$ cat src/rtl/tag_response_reader_if.sv
// Tag-enumeration bundle: tag snapshot source, start/abort control, status and response handshake.
// Optional resp_count member exists only when TAG_READER_COUNT_EN is defined.
interface tag_response_reader_if #(
    parameter int num_cells = 100,
    parameter int addr_bits = 7
);
    logic [num_cells-1:0] tag_wires;
    logic                 start;
    logic                 abort;
    logic                 busy;
    logic                 resp_valid;
    logic                 resp_ready;
    logic [addr_bits-1:0] resp_index;
    logic                 resp_last;
    logic                 done;
    logic                 none;
`ifdef TAG_READER_COUNT_EN
    logic [addr_bits:0]   resp_count;

    modport master (
        input  tag_wires, start, abort, resp_ready,
        output busy, resp_valid, resp_index, resp_last, done, none, resp_count
    );
    modport slave (
        output tag_wires, start, abort, resp_ready,
        input  busy, resp_valid, resp_index, resp_last, done, none, resp_count
    );
`else
    modport master (
        input  tag_wires, start, abort, resp_ready,
        output busy, resp_valid, resp_index, resp_last, done, none
    );
    modport slave (
        output tag_wires, start, abort, resp_ready,
        input  busy, resp_valid, resp_index, resp_last, done, none
    );
`endif
endinterface

$ cat src/rtl/tag_response_reader.sv
// Snapshots the tag vector on start and streams every set index, lowest first (optional resp_count via TAG_READER_COUNT_EN).
// Latency: first index valid the cycle after the start edge; one index per cycle while ready, done pulses after the last.
// Backpressure: resp_ready low holds resp_index/resp_last and pending stable; abort drops the rest without a done pulse.
module tag_response_reader #(
    parameter int num_cells = 100,
    parameter int addr_bits = 7
) (
    input  logic                    clk,
    input  logic                    rst_n,
    tag_response_reader_if.master   bus
);

    typedef enum logic [1:0] {
        IDLE = 2'd0,
        SCAN = 2'd1,
        DONE = 2'd2
    } state_t;

    localparam logic [num_cells-1:0] ONE = num_cells'(1);

    state_t               state;
    state_t               state_nxt;
    logic [num_cells-1:0] pending;
    logic                 none_q;
    logic [addr_bits-1:0] low_idx;
    logic                 one_left;
    logic                 hs;

    // Bit 0 has the highest priority, so the downward scan leaves the lowest set index.
    always_comb begin
        low_idx = '0;
        for (int i = num_cells - 1; i >= 0; i--) begin
            if (pending[i]) low_idx = addr_bits'(i);
        end
    end

    assign one_left = (pending != '0) && ((pending & (pending - ONE)) == '0);
    assign hs       = (state == SCAN) && bus.resp_ready;

    always_ff @(posedge clk or negedge rst_n) begin
        if (!rst_n) state <= IDLE;
        else        state <= state_nxt;
    end

    always_comb begin
        state_nxt = state;
        case (state)
            IDLE: if (bus.start) state_nxt = (bus.tag_wires != '0) ? SCAN : DONE;
            SCAN: begin
                if (bus.abort)          state_nxt = IDLE;
                else if (hs && one_left) state_nxt = DONE;
            end
            DONE:    state_nxt = IDLE;
            default: state_nxt = IDLE;
        endcase
    end

    always_comb begin
        bus.busy       = (state == SCAN);
        bus.resp_valid = (state == SCAN);
        bus.resp_index = low_idx;
        bus.resp_last  = (state == SCAN) && one_left;
        bus.done       = (state == DONE);
        bus.none       = none_q;
    end

    // Handshake retires the lowest set bit: pending & (pending - 1).
    always_ff @(posedge clk or negedge rst_n) begin
        if (!rst_n) begin
            pending <= '0;
            none_q  <= 1'b0;
        end else begin
            case (state)
                IDLE: begin
                    if (bus.start) begin
                        pending <= bus.tag_wires;
                        none_q  <= (bus.tag_wires == '0);
                    end
                end
                SCAN: begin
                    none_q <= 1'b0;
                    if (bus.abort)   pending <= '0;
                    else if (hs)     pending <= pending & (pending - ONE);
                end
                default: none_q <= 1'b0;
            endcase
        end
    end

`ifdef TAG_READER_COUNT_EN
    logic [addr_bits:0] count;

    always_ff @(posedge clk or negedge rst_n) begin
        if (!rst_n) begin
            count <= '0;
        end else if (state == IDLE && bus.start) begin
            count <= '0;
        end else if (hs && !bus.abort) begin
            count <= count + 1'b1;
        end
    end

    assign bus.resp_count = count;
`endif

endmodule

$ cat src/flat_wrapper.sv
// flat-port wrapper written by rule: the top's interface ports become plain ports
module tag_response_reader_flat 
#(
    parameter int num_cells = 100,
    parameter int addr_bits = 7
)
  (clk, rst_n, bus_tag_wires, bus_start, bus_abort, bus_resp_ready, bus_busy, bus_resp_valid, bus_resp_index, bus_resp_last, bus_done, bus_none);
  tag_response_reader_if #(.num_cells(num_cells), .addr_bits(addr_bits)) bus_i ();
  input  logic clk;
  input  logic rst_n;
  input wire logic [$bits(bus_i.tag_wires)-1:0] bus_tag_wires;
  input wire logic [$bits(bus_i.start)-1:0] bus_start;
  input wire logic [$bits(bus_i.abort)-1:0] bus_abort;
  input wire logic [$bits(bus_i.resp_ready)-1:0] bus_resp_ready;
  output wire logic [$bits(bus_i.busy)-1:0] bus_busy;
  output wire logic [$bits(bus_i.resp_valid)-1:0] bus_resp_valid;
  output wire logic [$bits(bus_i.resp_index)-1:0] bus_resp_index;
  output wire logic [$bits(bus_i.resp_last)-1:0] bus_resp_last;
  output wire logic [$bits(bus_i.done)-1:0] bus_done;
  output wire logic [$bits(bus_i.none)-1:0] bus_none;
  assign bus_i.tag_wires = bus_tag_wires;
  assign bus_i.start = bus_start;
  assign bus_i.abort = bus_abort;
  assign bus_i.resp_ready = bus_resp_ready;
  assign bus_busy = bus_i.busy;
  assign bus_resp_valid = bus_i.resp_valid;
  assign bus_resp_index = bus_i.resp_index;
  assign bus_resp_last = bus_i.resp_last;
  assign bus_done = bus_i.done;
  assign bus_none = bus_i.none;
  tag_response_reader #(.num_cells(num_cells), .addr_bits(addr_bits)) u_core (.clk(clk), .rst_n(rst_n), .bus(bus_i));
endmodule
$ cat config.mk
export PLATFORM = ihp-sg13g2
export DESIGN_NAME = tag_response_reader_flat
export DESIGN_NICKNAME = d
export VERILOG_FILES = /design/src/rtl/tag_response_reader_if.sv /design/src/rtl/tag_response_reader.sv /design/src/flat_wrapper.sv
export SDC_FILE = /design/constraint.sdc
export NUM_CORES = 1
export LEC_CHECK = 0
export ABC_AREA = 1
export BUFFER_PORTS_ARGS = -buffer_cell sg13g2_buf_4
export CAP_MARGIN = 20
export CORE_MARGIN = 35
export CORE_UTILIZATION = 27
export DETAILED_ROUTE_END_ITERATION = 10
export PLACE_DENSITY_LB_ADDON = 0.15
export SYNTH_ARGS = -nofsm -noshare
export SYNTH_HDL_FRONTEND = slang
export SYNTH_SLANG_ARGS = --single-unit
export TNS_END_PERCENT = 5
$ cat constraint.sdc
create_clock -name clk -period 8.95 [get_ports clk]
set_input_delay 0.895 -clock clk [delete_from_list [all_inputs] [get_ports clk]]
set_output_delay 0.895 -clock clk [all_outputs]
set_load 0.01 [all_outputs]
# Word level (Yosys, flattened, before mapping)
# Index checks and enable logic that the tools add are counted.
# W data, S select, Z words.
dict set report totals {
  regBits 103
  output_inout_bits 12
  wordCells 133
}
dict set report op_classes {
  addsub 1
  n_eq_ne 5
  mux 111
  n_bitwise 1
  reduce_logical 12
}
# cell n
set op_table {}
lappend op_table {{$mux W7} 100}
lappend op_table {{$mux W100} 3}
lappend op_table {{$logic_not A100 Y1} 2}
lappend op_table {{$pmux W100 S2} 1}
lappend op_table {{$reduce_bool A100 Y1} 2}
lappend op_table {{$and A100 B100 Y100} 1}
lappend op_table {{$sub A100 B1 Y100 const B} 1}
lappend op_table {{$mux W2} 4}
lappend op_table {{$ne A3 B2 Y1 const B} 2}
lappend op_table {{$logic_and A1 B1 Y1} 4}
lappend op_table {{$pmux W2 S2} 1}
lappend op_table {{$reduce_and A3 Y1} 1}
lappend op_table {{$eq A2 B1 Y1 const B} 1}
lappend op_table {{$eq A2 B2 Y1 const B} 1}
lappend op_table {{$logic_not A2 Y1} 1}
lappend op_table {{$mux W1} 2}
lappend op_table {{$ne A2 B2 Y1 const B} 1}
lappend op_table {{$reduce_and A2 Y1} 1}
lappend op_table {{$reduce_bool A2 Y1} 1}

# Longest topological paths before layout
# Gate-level depths: netlist (run 1).
dict set report logic_depth {
  ltp_word 100
  ltp_mapped 99
  mapped_depth_nobuf 99
}

# Worst setup path after synthesis (run 1)
# No wires, ideal clock.
dict set report synth_path {
  path_kind {flip-flop to output port}
  start {reg u_core.pending[98]}
  end {out bus_resp_index[0]}
  arrival_ns 3.773
  slack_ns 4.282
  stages_incl_launch_ff 100
  n_path_buf 0
  cell_sequence {dfrbpq_1 > inv_8 > nand2_2 > nand2_2 > nand2_2 > nand2_2 > nand2_2 > nand2_2 > nand2_2 > nand2_2 > nand2_2 > nand2_2 > nand2_2 > nand2_2 > nand2_2 > nand2_2 > nand2_2 > nand2_2 > (+64 left out) > nand2_2 > nand2_2 > nand2_2 > nand2_2 > nand2_2 > nand2_2 > nand2_2 > nand2_2 > nand2_2 > nand2_2 > nand2_2 > nand2_2 > nand2_2 > nand2_2 > nand2_2 > nand2_2 > nand2_2 > a21oi_2}
}
dict set report synth_between {
  elab_chain_cells 99
}
# item line_no
set synth_rtl {}
lappend synth_rtl {{start: declaration} tag_response_reader.sv:23} ;# logic [num_cells-1:0] pending;
lappend synth_rtl {{start signal: assignment} tag_response_reader.sv:76} ;# pending <= bus.tag_wires;
lappend synth_rtl {{start signal: assignment} tag_response_reader.sv:83} ;# else if (hs) pending <= pending & (pending - ONE);
lappend synth_rtl {{$mux W7 (99 in series)} tag_response_reader.sv:33} ;# if (pending[i]) low_idx = addr_bits'(i);
lappend synth_rtl {{end: declaration} flat_wrapper.sv:17} ;# output wire logic [$bits(bus_i.resp_index)-1:0] bus_resp_index;
# No other way between the ends.

# Worst setup path after layout (run 1)
# Same ends and word-level chain as after synthesis.

==> impl_metrics.json, run 1 <==
{
  "clock_tree_from_tritoncts": "done",
  "place_hpwl_um": 36500,
  "cts-buffers-inserted": 17,
  "hold_path.startpoint": "u_core.bus.none$_DFFE_PN0P_",
  "cap_violations": 0,
  "post-route-util": 0.329,
  "multi_input_area_um2": 7200,
  "fillCellCount": 3476,
  "gr_peak_layer": "Metal2",
  "slowest_stage": "sg13g2_dfrbpq_1",
  "dr_total_vias": 8003,
  "worst_setup_path_start_kind": "register",
  "worst_path_dominant_cell_family": "simple AND/OR/NAND/NOR gates",
  "area_delta_synth_final_pct": 19.0,
  "post_synth_most_frequent_cells": "sg13g2_inv_1, sg13g2_nor2_1, sg13g2_a21oi_1",
  "ctsHtreeMaxLevel": 4,
  "critPathMaxFanout": 4,
  "synth_top_cell_by_area": "sg13g2_dfrbpq_1",
  "ctsHoldBuffers": 0,
  "remaining_drc_errors": 0,
  "cts.sink_count": 103,
  "gpl.final_weighted_congestion": 0.514,
  "finalHoldViolations": 0,
  "io-pin-count": 117,
  "via_count_of_the_first_global_routing_pass": 8642,
  "groute.layer.metal4.usage": 0.000284,
  "final_critical_path_setup_slack_ns": 3.48,
  "floorplan.die.height_um": 298,
  "timing.slew.headroom": 0.729,
  "final.setup.tns_ns": 0,
  "max_freq_mhz": 183,
  "synthesis.area_um2": 14000,
  "worst-endpoint-arrival_ns": 4.58,
  "totalWireLength_um": 42200,
  "ys_seq_area_frac": 0.359,
  "layout.nets": 1382,
  "yosys-top-cells-area": "sg13g2_dfrbpq_1, sg13g2_a21oi_1, sg13g2_nand2_2",
  "critical_path.n_buffers_inverters": 2,
  "antenna_fix_cells": 0,
  "pins_over_their_fanout_limit": 1,
  "largest_net_degree_at_the_start_of_global_routing": 17,
  "p_leak_nw": 2210,
  "globalRouteOverflowTotal": 0,
  "clk_latency_ns": 0.31,
  "final_std_cells_w_o_fill": 1284,
  "design.core.area_um2": 50800,
  "critical_path.reg2reg.endpoint": "u_core.state[0]$_DFFE_PN0P_",
  "detailedPlace.worstSlack_ns": 3.77,
  "fp-row-count": 59,
  "period_minus_slack_ns": 5.47,
  "gr-usage-metal3": 0.106,
  "placedCellCount": 1258,
  "drt_first_iter_violations": 339,
  "netlist.area_leader.share": 0.359,
  "worst_path_largest_cell_delay_ns": 0.22,
  "yosys_warnings": 1,
  "failed_checks": "max-fanout violations",
  "routed_via_density": 6.23,
  "cellPowerDensity_nw_per_um2": 160,
  "register_area_um2": 5050,
  "clockBufferDepth": 2,
  "initial_core_util": 0.276,
  "clock_tree.root_cell": "sg13g2_buf_8",
  "vdd.ir_drop.worst_mv": 6.06,
  "grt_pass1_wl_um": 62300,
  "drt-wirelength-per-cell_um": 32.8,
  "critical-path-top-cell-by-count": "sg13g2_nand2_2",
  "grt_antenna_before_repair": 0,
  "post_synth_inst_count": 1112,
  "finish.instance_area_um2": 16700,
  "worst_path_class_setup": "reg2out",
  "cts_resized": 0,
  "floorplan.die.width_um": 298,
  "grt_setup_unrepaired": "false",
  "detail-route-antenna-nets": 0,
  "hold_path_end": "u_core.bus.none$_DFFE_PN0P_",
  "ff2ff_path_depth": 37,
  "cts_setup_buffers": 0,
  "worst_slew_pin_tran_ns": 0.679,
  "clock_pin_slew_worst_setup_and_hold_paths_ns": 0.03,
  "crit_share_post_route": 0.612,
  "ys_seq_elements": 103,
  "drive_gt1_frac": 0.224,
  "avgSynthCellArea_um2": 12.6,
  "worstPathRequired_ns": 8.06,
  "synthesis.nets": 1217,
  "setup_viol": 0,
  "final_count_of_pins_violating_max_slew": 0,
  "synth.lib_cells_used.distinct": 33,
  "io_port_bufs": 116,
  "dieArea_um2": 88900,
  "placed_instance_area_um2": 15900,
  "endpoint_kind": "output port",
  "final.hold.worst_slack_ns": 0.308,
  "outcome": "finished with violations",
  "timing.hold.worst.class": "reg2reg",
  "tap_cells": 0,
  "drt_pass1_iterations": 4,
  "r2r_setup_slack_ns": 4.73,
  "hold-path-cell-count": 2,
  "final.setup_skew_ns": 0.0141,
  "synthFlopType": "sg13g2_dfrbpq_1",
  "r2r_start": "u_core.pending[0]$_DFFE_PN0P_",
  "grt_util_metal2": 0.146,
  "grt_util_all_layers": 0.0620,
  "total_power_mw": 2.67
}
-- state kept, by name, summed over array words and instances (netlist names) --
name / flops
u_core.bus.none: 1
u_core.pending: 100
u_core.state: 2
-- report_power, final --
part	switching [mW]	internal [mW]	total (mW)
Sequential	0.150	0.945	1.10
Clock	0.151	0.271	0.424
Combinational	0.745	0.406	1.15
-- placed cells by master (no fill, tap or decap) --
master and instances:
sg13g2_inv_1 151, sg13g2_nor2_1 142, sg13g2_a21oi_1 128, sg13g2_nand2_1 117, sg13g2_buf_4 116, sg13g2_dfrbpq_1 103
sg13g2_nand2_2 99, sg13g2_a22oi_1 87, sg13g2_buf_1 72, sg13g2_o21ai_1 53, sg13g2_nor4_1 40, sg13g2_nor3_1 28
sg13g2_inv_8 18, sg13g2_nand4_1 18, sg13g2_buf_16 16, sg13g2_inv_4 14, sg13g2_nand3_1 14, sg13g2_a221oi_1 13
sg13g2_inv_2 10, sg13g2_and2_1 6, sg13g2_nor2b_1 6, sg13g2_nor2_2 6, sg13g2_a21o_1 6, sg13g2_inv_16 4
sg13g2_nand2b_1 4, sg13g2_or4_1 4, sg13g2_nand3b_1 2, sg13g2_or2_1 1, sg13g2_a21oi_2 1, sg13g2_and3_2 1
sg13g2_nor3_2 1, sg13g2_nor4_2 1, sg13g2_or3_1 1, sg13g2_buf_8 1
-- per-layer routing --
metal   vias up  share of wire  routed length [µm]
Metal5        -        0.00052                  22
Metal1     4169              -                   -
Metal4        2          0.015                 628
Metal3       99           0.47               19700
Metal2     3733           0.52               21800
-- tightest hold or removal path: stages (launching register included) --
cell and delay (ns):
sg13g2_dfrbpq_1 0.18, sg13g2_nand3_1 0.05, sg13g2_o21ai_1 0.04
-- kinds of logic (layout without fill, tap and decap cells) --
family / count (synthesis) / after routing / share of synthesized area
AO/OA/AOI/OAI: 288 / 288 / 0.204
buffers and inverters: 230 / 402 / 0.128
flip-flops: 103 / 103 / 0.359
AND/OR/NAND/NOR: 491 / 491 / 0.309
-- area by class of cell --
type / instances / area share
multi-input combinational: 779 / 0.431
sequential: 103 / 0.302
timing repair buffer: 188 / 0.132
inverter: 188 / 0.0875
clock buffer: 17 / 0.0448
clock inverter: 9 / 0.00293
-- how the worst max path moves through the flow --
stage	start	end	slack, ns	cells past startpoint
CTS	u_core.pending[97]$_DFFE_PN0P_	bus_resp_index[0]	3.41	99
finish	u_core.pending[98]$_DFFE_PN0P_	bus_resp_index[0]	3.48	100
global route	u_core.pending[98]$_DFFE_PN0P_	bus_resp_index[0]	3.05	100
floorplan	u_core.pending[98]$_DFFE_PN0P_	bus_resp_index[0]	4.28	99
global placement	u_core.pending[98]$_DFFE_PN0P_	bus_resp_index[0]	3.73	100
detailed placement	u_core.pending[98]$_DFFE_PN0P_	bus_resp_index[0]	3.77	100
No activity file was read; power rests on OpenSTA's default activity.
==> run 2: changes to the inputs <==
==> constraint.sdc (replaced) <==
create_clock -name clk -period 4.85 [get_ports clk]
set_input_delay 0.485 -clock clk [delete_from_list [all_inputs] [get_ports clk]]
set_output_delay 0.485 -clock clk [all_outputs]
set_load 0.01 [all_outputs]
==> run 2 against run 1 <==
Effect of this change:
- the run ends with max-fanout violations, negative setup slack unresolved
- largest power group unchanged
- core utilization up 0.23 points
- non-clock buffer count up 13
- clock power up 82%
- register-to-register slack worse by 4.0 ns
- worst setup slack worse by 3.6 ns
- sequential cell count unchanged
==> impl_metrics.json, run 2 (synthesis results as in run 1) <==
{
  "grt_antenna_before_repair": 0,
  "gr-usage-metal3": 0.108,
  "r2r_start": "u_core.pending[0]$_DFFE_PN0P_",
  "totalWireLength_um": 41700,
  "hold_path_end": "u_core.bus.none$_DFFE_PN0P_",
  "finalHoldViolations": 0,
  "total_power_mw": 4.93,
  "final.hold.worst_slack_ns": 0.315,
  "net_switching_fraction_of_the_power": 0.389,
  "floorplan.die.height_um": 298,
  "combPwrFrac": 0.433,
  "critical_path.n_buffers_inverters": 2,
  "remaining_drc_errors": 0,
  "final.setup_skew_ns": 0.00556,
  "io_port_bufs": 116,
  "dr_total_vias": 7964,
  "place_hpwl_um": 36200,
  "ff2ff_path_depth": 39,
  "design.core.area_um2": 50800,
  "clock_tree.root_cell": "sg13g2_buf_8",
  "grt_util_metal2": 0.142,
  "drt_first_iter_violations": 340,
  "final_count_of_pins_violating_max_slew": 0,
  "hold_path.startpoint": "u_core.bus.none$_DFFE_PN0P_",
  "final_critical_path_setup_slack_ns": -0.114,
  "initial_core_util": 0.276,
  "drt-wirelength-per-cell_um": 32.2,
  "timing.slew.headroom": 0.741,
  "worst_path_largest_cell_delay_ns": 0.21,
  "clock_tree_from_tritoncts": "done",
  "most-common-layout-cells": "sg13g2_inv_1, sg13g2_nor2_1, sg13g2_a21oi_1, sg13g2_nand2_1, sg13g2_buf_4",
  "slowest_stage": "sg13g2_dfrbpq_2",
  "cts-buffers-inserted": 17,
  "floorplan.die.width_um": 298,
  "critical-path-top-cell-by-count": "sg13g2_nand2_2",
  "largest_net_degree_at_the_start_of_global_routing": 17,
  "hold-path-cell-count": 2,
  "failed_checks": "max-fanout violations, negative setup slack",
  "worst_path_class_setup": "reg2out",
  "detail-route-antenna-nets": 0,
  "share_clk_of_total_power": 0.157,
  "ctsHoldBuffers": 0,
  "fp-row-count": 59,
  "timing.hold.worst.class": "reg2reg",
  "setup_viol": 1,
  "critPathMaxFanout": 4,
  "layout.nets": 1395,
  "worst_slew_pin_tran_ns": 0.649,
  "finish.instance_area_um2": 16800,
  "grt_pass1_wl_um": 61900,
  "area_delta_synth_final_pct": 19.8,
  "gpl.final_weighted_congestion": 0.516,
  "most_common_cell_after_layout_fill_and_taps_aside": "sg13g2_inv_1",
  "worst_setup_path_start_kind": "register",
  "ctsHtreeMaxLevel": 4,
  "tap_cells": 0,
  "globalRouteOverflowTotal": 0,
  "clk_latency_ns": 0.31,
  "endpoint_kind": "output port",
  "grt_util_all_layers": 0.0618,
  "via_count_of_the_first_global_routing_pass": 8597,
  "gr_peak_layer": "Metal2",
  "r2r_setup_slack_ns": 0.70,
  "p_leak_nw": 2190,
  "period_minus_slack_ns": 4.96,
  "dieArea_um2": 88900,
  "seq_power_share": 0.411,
  "worstPathRequired_ns": 4.37,
  "cell_internal_power_mw": 3.01,
  "cellPowerDensity_nw_per_um2": 293,
  "antenna_fix_cells": 0,
  "power_switching_mw": 1.92,
  "grt_setup_unrepaired": "true",
  "cts.sink_count": 103,
  "worst-endpoint-arrival_ns": 4.48,
  "placed_instance_area_um2": 16000,
  "drive_gt1_frac": 0.225,
  "pins_over_their_fanout_limit": 1,
  "outcome": "finished with violations",
  "clockBufferDepth": 2,
  "worst_path_dominant_cell_family": "simple AND/OR/NAND/NOR gates",
  "critical_path.reg2reg.endpoint": "u_core.state[0]$_DFFE_PN0P_",
  "cap_violations": 0,
  "drt_pass1_iterations": 5,
  "routed_via_density": 6.14,
  "groute.layer.metal4.usage": 0,
  "max_freq_mhz": 201,
  "number_of_flip_flops_in_the_largest_register": 100,
  "clock_pin_slew_worst_setup_and_hold_paths_ns": 0.03,
  "io-pin-count": 117,
  "vdd.ir_drop.worst_mv": 8.14,
  "crit_share_post_route": 1.02,
  "registers.top_by_ff_count": "u_core.pending"
}
run 2: repair_timing:
action,CTS,global route
resized for setup,2,1
setup buffers,1,0
endpoints found under the setup margin,2,2
endpoints found under the hold margin,0,0
pin swaps,0,0
run 2: how the worst max path moves through the flow:
stage	slack [ns]	endpoint	cells after the start	startpoint
floorplan	0.59	bus_resp_index[0]	99	u_core.pending[98]$_DFFE_PN0P_
global placement	0.18	bus_resp_index[0]	100	u_core.pending[98]$_DFFE_PN0P_
detailed placement	0.19	bus_resp_index[0]	100	u_core.pending[98]$_DFFE_PN0P_
CTS	-0.15	bus_resp_index[0]	100	u_core.pending[98]$_DFFE_PN0P_
global route	-0.58	bus_resp_index[0]	100	u_core.pending[98]$_DFFE_PN0P_
finish	-0.11	bus_resp_index[0]	100	u_core.pending[98]$_DFFE_PN0P_
run 2: cell type report:
cell class | instances | area [µm²]
inverters | 188 | 1460
clock inverters | 9 | 49.0
multi-input cells | 779 | 7200
repair buffers | 201 | 2320
fillers | 3532 | 34000
clock buffers | 17 | 749
flip-flops and latches | 103 | 5050
run 2: through the flow:
stage          setup TNS, ns  setup slack [ns]  utilization  cells
6_report              -0.114            -0.114        0.331   1297
5_1_grt                -1.13            -0.582        0.331   1297
4_1_cts               -0.161            -0.147        0.331   1297
3_5_place_dp               0             0.187        0.315   1270
3_3_place_gp               0             0.184        0.315   1270
2_1_floorplan              0             0.592            -   1112
run 2: layer usage:
layer	wire [µm]	part of all wire
Metal2	21200	0.51
Metal3	19800	0.48
Metal4	617	0.015
Metal5	0	0
run 2: worst min-delay path: stages (launching register included):
cell	delay, ns
sg13g2_dfrbpq_1	0.19
sg13g2_nand3_1	0.05
sg13g2_o21ai_1	0.04
run 2: power by group through the flow:
stage               Sequential, mW  Combinational, mW  Clock (mW)
global placement              2.03               2.15           0
global route                  2.06               2.42       0.819
detailed placement            2.03               2.13           0
floorplan                     1.98               1.51           0
finish                        2.02               2.13       0.772
CTS                           2.02               2.14       0.786
